==> src/rtl/alu_reg_seq_if.sv <==
// Bus interface for alu_reg_seq: operand/function/request in, status/result out.
// Handshake: a request is accepted on a rising edge where Start=1 and Busy=0;
// Start while Busy=1 is dropped (no queueing); Done pulses for the single
// cycle after ALUout takes a new value and is never high together with Busy.
// dbg_run mirrors the multiplier FSM state (1 = RUN) for observation only.
interface alu_reg_seq_if #(
  parameter int W = 4
);
  logic [W-1:0]   Data;
  logic [2:0]     Function;
  logic           Start;
  logic           Busy;
  logic           Done;
  logic [2*W-1:0] ALUout;
  logic           dbg_run;

  modport master (
    output Data, Function, Start,
    input  Busy, Done, ALUout, dbg_run
  );

  modport slave (
    input  Data, Function, Start,
    output Busy, Done, ALUout, dbg_run
  );
endinterface

==> src/rtl/alu_reg_seq.sv <==
// alu_reg_seq: registered ALU with a 2W-bit accumulator. Operand A is Data,
// operand B is the low half of the result register, so results chain.
// Optional macro ALU_MUL_EN builds the multi-cycle shift-add multiplier for
// Function 110; without it, 110 is a single-cycle op that writes zero.
module alu_reg_seq #(
  parameter int W = 4
) (
  input logic         Clock,
  input logic         Reset_b,
  alu_reg_seq_if.slave bus
);

  localparam logic [2:0] FN_ADD  = 3'b000;
  localparam logic [2:0] FN_SUB  = 3'b001;
  localparam logic [2:0] FN_SEXT = 3'b010;
  localparam logic [2:0] FN_ROR  = 3'b011;
  localparam logic [2:0] FN_RAND = 3'b100;
  localparam logic [2:0] FN_CAT  = 3'b101;
  localparam logic [2:0] FN_MUL  = 3'b110;
  localparam logic [2:0] FN_HOLD = 3'b111;

  logic [2*W-1:0] alu_q, alu_d;
  logic           done_q, done_d;

  logic [W-1:0]   op_a;
  logic [W-1:0]   op_b;
  logic           busy;
  logic           accept;
  logic           mul_go;
  logic           mul_last;
  logic [2*W-1:0] mul_result;
  logic           run_dbg;
  logic [2*W-1:0] sc_result;
  logic [W:0]     sum_w1;
  logic [W:0]     diff_w1;

  assign op_a   = bus.Data;
  assign op_b   = alu_q[W-1:0];
  assign accept = bus.Start && !busy;

  // W+1-bit add/sub so carry/borrow is never lost.
  assign sum_w1  = {1'b0, op_a} + {1'b0, op_b};
  assign diff_w1 = {1'b0, op_a} - {1'b0, op_b};

`ifdef ALU_MUL_EN
  localparam int CW = $clog2(W + 1);

  typedef enum logic {
    S_IDLE = 1'b0,
    S_RUN  = 1'b1
  } mul_state_e;

  mul_state_e     state_q, state_d;
  logic [2*W-1:0] mcand_q;
  logic [W-1:0]   mplier_q;
  logic [2*W-1:0] prod_q;
  logic [CW-1:0]  cnt_q;

  assign mul_go = accept && (bus.Function == FN_MUL);

  // Multiplier state register.
  always_ff @(posedge Clock) begin
    if (!Reset_b) state_q <= S_IDLE;
    else          state_q <= state_d;
  end

  // Multiplier next state: RUN lasts exactly W edges.
  always_comb begin
    state_d = state_q;
    case (state_q)
      S_IDLE:  if (mul_go) state_d = S_RUN;
      S_RUN:   if (cnt_q == CW'(1)) state_d = S_IDLE;
      default: state_d = S_IDLE;
    endcase
  end

  // Multiplier outputs: Busy in RUN, last step flagged when count reaches 1.
  always_comb begin
    busy     = 1'b0;
    mul_last = 1'b0;
    run_dbg  = 1'b0;
    case (state_q)
      S_RUN: begin
        busy     = 1'b1;
        mul_last = (cnt_q == CW'(1));
        run_dbg  = 1'b1;
      end
      default: ;
    endcase
  end

  // Partial product including this step's conditional add.
  assign mul_result = mplier_q[0] ? (prod_q + mcand_q) : prod_q;

  // Shift-add datapath: operands latched at accept so Data/Function may move.
  always_ff @(posedge Clock) begin
    if (!Reset_b) begin
      mcand_q  <= '0;
      mplier_q <= '0;
      prod_q   <= '0;
      cnt_q    <= '0;
    end else if (mul_go) begin
      mcand_q  <= {{W{1'b0}}, op_a};
      mplier_q <= op_b;
      prod_q   <= '0;
      cnt_q    <= CW'(W);
    end else if (state_q == S_RUN) begin
      prod_q   <= mul_result;
      mcand_q  <= mcand_q << 1;
      mplier_q <= mplier_q >> 1;
      cnt_q    <= cnt_q - CW'(1);
    end
  end
`else
  assign busy       = 1'b0;
  assign mul_go     = 1'b0;
  assign mul_last   = 1'b0;
  assign mul_result = '0;
  assign run_dbg    = 1'b0;
`endif

  // Single-cycle result; FN_MUL here only matters when no multiplier is built.
  always_comb begin
    sc_result = alu_q;
    case (bus.Function)
      FN_ADD:  sc_result = {{(W-1){1'b0}}, sum_w1};
      FN_SUB:  sc_result = {{(W-1){diff_w1[W]}}, diff_w1};
      FN_SEXT: sc_result = {{W{op_a[W-1]}}, op_a};
      FN_ROR:  sc_result = {{(2*W-1){1'b0}}, |{op_a, op_b}};
      FN_RAND: sc_result = {{(2*W-1){1'b0}}, &{op_a, op_b}};
      FN_CAT:  sc_result = {op_a, op_b};
      FN_MUL:  sc_result = '0;
      FN_HOLD: sc_result = alu_q;
      default: sc_result = alu_q;
    endcase
  end

  // Result/Done next state: single-cycle ops at accept, product at last step.
  always_comb begin
    alu_d  = alu_q;
    done_d = 1'b0;
    if (accept && !mul_go) begin
      alu_d  = sc_result;
      done_d = 1'b1;
    end
    if (mul_last) begin
      alu_d  = mul_result;
      done_d = 1'b1;
    end
  end

  // Result and Done registers; reset overrides any in-flight multiply.
  always_ff @(posedge Clock) begin
    if (!Reset_b) begin
      alu_q  <= '0;
      done_q <= 1'b0;
    end else begin
      alu_q  <= alu_d;
      done_q <= done_d;
    end
  end

  assign bus.ALUout  = alu_q;
  assign bus.Done    = done_q;
  assign bus.Busy    = busy;
  assign bus.dbg_run = run_dbg;

endmodule

==> src/flat_wrapper.sv <==
// flat-port wrapper written by rule: the top's interface ports become plain ports
module alu_reg_seq_flat 
#(
  parameter int W = 4
)
  (Clock, Reset_b, bus_Data, bus_Function, bus_Start, bus_Busy, bus_Done, bus_ALUout, bus_dbg_run);
  alu_reg_seq_if #(.W(W)) bus_i ();
  input logic Clock;
  input logic Reset_b;
  input wire logic [$bits(bus_i.Data)-1:0] bus_Data;
  input wire logic [$bits(bus_i.Function)-1:0] bus_Function;
  input wire logic [$bits(bus_i.Start)-1:0] bus_Start;
  output wire logic [$bits(bus_i.Busy)-1:0] bus_Busy;
  output wire logic [$bits(bus_i.Done)-1:0] bus_Done;
  output wire logic [$bits(bus_i.ALUout)-1:0] bus_ALUout;
  output wire logic [$bits(bus_i.dbg_run)-1:0] bus_dbg_run;
  assign bus_i.Data = bus_Data;
  assign bus_i.Function = bus_Function;
  assign bus_i.Start = bus_Start;
  assign bus_Busy = bus_i.Busy;
  assign bus_Done = bus_i.Done;
  assign bus_ALUout = bus_i.ALUout;
  assign bus_dbg_run = bus_i.dbg_run;
  alu_reg_seq #(.W(W)) u_core (.Clock(Clock), .Reset_b(Reset_b), .bus(bus_i));
endmodule
==> config.mk <==
export PLATFORM = asap7
export DESIGN_NAME = alu_reg_seq_flat
export DESIGN_NICKNAME = d
export VERILOG_FILES = /design/src/rtl/alu_reg_seq_if.sv /design/src/rtl/alu_reg_seq.sv /design/src/flat_wrapper.sv
export SDC_FILE = /design/constraint.sdc
export NUM_CORES = 1
export LEC_CHECK = 0
export ABC_CLOCK_PERIOD_IN_PS = 250
export CORE_MARGIN = 1
export CORE_UTILIZATION = 45
export CORNER = TC
export DETAILED_ROUTE_END_ITERATION = 7
export DONT_BUFFER_PORTS = 1
export PLACE_DENSITY = 0.73
export SLEW_MARGIN = 15
export SYNTH_ARGS = -nofsm -noshare
export SYNTH_HDL_FRONTEND = slang
export SYNTH_SLANG_ARGS = --single-unit
==> constraint.sdc <==
# times in ps, capacitances in fF
create_clock -name Clock -period 250 [get_ports Clock]
set_input_delay 12.5 -clock Clock [delete_from_list [all_inputs] [get_ports Clock]]
set_output_delay 12.5 -clock Clock [all_outputs]
set_load 3 [all_outputs]
==> metrics.cfg <==
[status]
run_status=finished, final reports clean

[place]
placed_area_sq_um=13.8
placed_cells=149
io_buffers=0
place_congestion=0.484
dpl.hpwl_um=204

[logic_synthesis]
yosysMostFrequentCell=INVx1
synthArstFlopShare_pct=0
syn_inst=109
avgSynthCellArea_sq_um=0.116
syn_area_sq_um=12.6
ys_warn_count=1
synth.cells.most_frequent=13 x INVx1, 9 x DFFHQNx1, 8 x NAND2x1
synth_top_area_share_pct=20.8
seq_area_frac_synth_pct=20.8
synth_cell_types=35
synth_area_leader_cell=DFFHQNx1
synth_flop_cell=DFFHQNx1
ys_ff_latch=9
yosys-top-cells-area=DFFHQNx1 21%, OA211x2 6.5%, NAND2x1 5.5%

[layout]
ff_latch_area_sq_um=2.62
area_growth_pct=16.6
fill_cells=143
multi_input_area_sq_um=8.56
diodes=0
final_cell_count_no_fill=162
drive_above_1_share_pct=37.9
fin_util_pct=54.9
nets=136
final_area_sq_um=14.7

[critical_path]
cp_data_arrival_time_ps=275
path_cells=BUFx3 -> AOI211x1 -> OR4x1 -> AND4x2 -> OA211x2 -> AO21x2
cpMaxStageDelayCell=DFFHQNx1
crit_type=reg -> reg
endpoint_kind=flip-flop
regToRegSetupSlack_ps=11
cp-start-kind=flip-flop
critPathMaxStageDelay_ps=60
crit_path_max_fanout=3
cp_top_family=compound AO/OA/AOI/OAI gates
crit_buf_inv=1
required_ps=286

[power]
seqPwrFrac_pct=37.5
power_density_nw_per_um2=8940
power_switching_w=0.0000443
swShare_pct=33.6
p_int_w=0.0000875
leakagePower_nw=11.2
p_clk_share_pct=24.8
pwr-share-comb_pct=37.7
power.total_w=0.000132
vdd_drop_max_v=0.00412

[cts]
cts_inserted_buffers=3
cts_resized=0
clk_pin_slew_worst_paths_ps=21
cts.sinks=9
cts_tree=done
cts_setup_buffers=0
clockBufferDepth=2
cts_htree_levels=1
root_buffer=BUFx2
clk_latency_ps=41

[detailed_routing]
post_drt_wl_per_cell_um=1.67
drt_iter0_drc=37
drc=0
dr.pass1.iters=3
via_per_inst=6.51
postRouteWirelength_um=270
antenna_left=0
num_vias=1055

[timing]
hold_slack_ps=2.14
min_period_ps=239
min_period_over_period_pct=95.6
rsz0062_at_grt=no
fin_skew_ps=3.95
finalSetupViolations=0
fmax_mhz=4180
relSlewSlack_pct=80.7
timing_hold_violations_final=0
tightest_slew_ps=61.6
report.final.slew_viol_count=0

[floorplan]
die_h_um=7.30
num_rows=19
die_w_um=7.30
core_sq_um=26.9
die_area_sq_um=53.3
start_util_pct=47.0
io_pins=21

[grt]
grt_overflow_total=0
grt_usage_pct=6.59
grt_pass1_wl_um=426
grt_max_degree=12
grt_pass1_vias=969

[min_path]
worstHoldPathType=in -> reg

[job]
cap_violations=0

==> final cells by class <==
class / count / area share (%)
Clock buffer: 4 / 1.98
Sequential cell: 9 / 17.8
Tap cell: 38 / 7.52
Multi-Input combinational cell: 76 / 58.1
Inverter: 17 / 5.44
Timing Repair Buffer: 16 / 8.61
Tie cell: 2 / 0.593
==> cell usage in the layout, fill, tap and decap left out, types with 2 or more instances in the layout <==
| cell type | instances |
|---|---|
| TIELOx1 | 2 |
| AOI221x1 | 3 |
| AND4x2 | 2 |
| OA21x2 | 3 |
| AND4x1 | 3 |
| OR3x1 | 7 |
| INVx1 | 13 |
| DFFHQNx1 | 9 |
| OR4x1 | 2 |
| XNOR2x2 | 2 |
| NAND2x1 | 8 |
| INVx2 | 4 |
| NOR2x1 | 7 |
| BUFx2 | 13 |
| OAI21x1 | 3 |
| AO221x1 | 3 |
| BUFx3 | 7 |
| AO21x1 | 5 |
| OA211x2 | 7 |
| OR2x2 | 2 |
| AND3x1 | 4 |
| AND2x2 | 2 |
==> tightest hold or removal path, stage by stage <==
cell and delay [ps]:
INVx1 9, OR3x1 18, AOI221x1 14
==> kinds of logic (layout without fill, tap and decap cells) <==
group | after synthesis | in the layout | share of synthesized area (%)
AND/OR/NAND/NOR | 40 | 40 | 29.8
AO/OA/AOI/OAI | 30 | 30 | 29.6
XOR/XNOR | 4 | 4 | 5.19
flip-flops | 9 | 9 | 20.8
other | 1 | 2 | 0.346
buffers and inverters | 23 | 37 | 11.6
adder cells (fa/ha/maj) | 2 | 2 | 2.65
==> power groups by stage <==
stage | combinational, W | sequential (W) | clock (W)
after floorplan | 0.0000436 | 0.0000516 | 0
after global placement | 0.0000462 | 0.0000509 | 0
after detailed placement | 0.0000467 | 0.0000509 | 0
after CTS | 0.0000496 | 0.0000495 | 0.0000333
after global routing | 0.0000516 | 0.0000495 | 0.0000350
final | 0.0000497 | 0.0000494 | 0.0000326
==> final timing paths <==
check	start	end	cells after the start
worst max register to register	u_core.bus.ALUout[1]	u_core.bus.ALUout[4]	6
worst min register to register	u_core.bus.ALUout[7]	u_core.bus.ALUout[7]	1
worst min-delay path	bus_Data[2]	u_core.bus.ALUout[6]	3
worst max-delay path	u_core.bus.ALUout[1]	u_core.bus.ALUout[4]	6
==> layer usage <==
| layer | part of all wire [%] | track usage, % | wire length, um | vias to the layer above |
|---|---|---|---|---|
| M2 | 33 | 13.4 | 90 | 556 |
| M6 | 0 | 0 | 0 | 0 |
| M4 | 14 | 2.92 | 37 | 14 |
| M5 | 5.2 | 2.74 | 14 | 0 |
| M7 | 0 | 0 | 0 | - |
| M1 | - | - | - | 408 |
| M3 | 47 | 13.1 | 127 | 77 |
==> timing repair <==
action                                  CTS  global route
hold buffers                              9             0
hold endpoints to repair                  8             0
endpoints found under the setup margin    0             0
==> per-stage QoR <==
step	setup TNS (ps)	setup slack, ps
after floorplan	-2.79	-2.79
after global placement	0	16.6
after detailed placement	0	15.2
after CTS	0	11.5
after global routing	0	5.93
final	0	10.9
==> state kept, by name (all words and copies together), names as in the netlist <==
name and flops:
u_core.bus.ALUout 8, u_core.bus.Done 1
(Power assumes the default switching activity.)
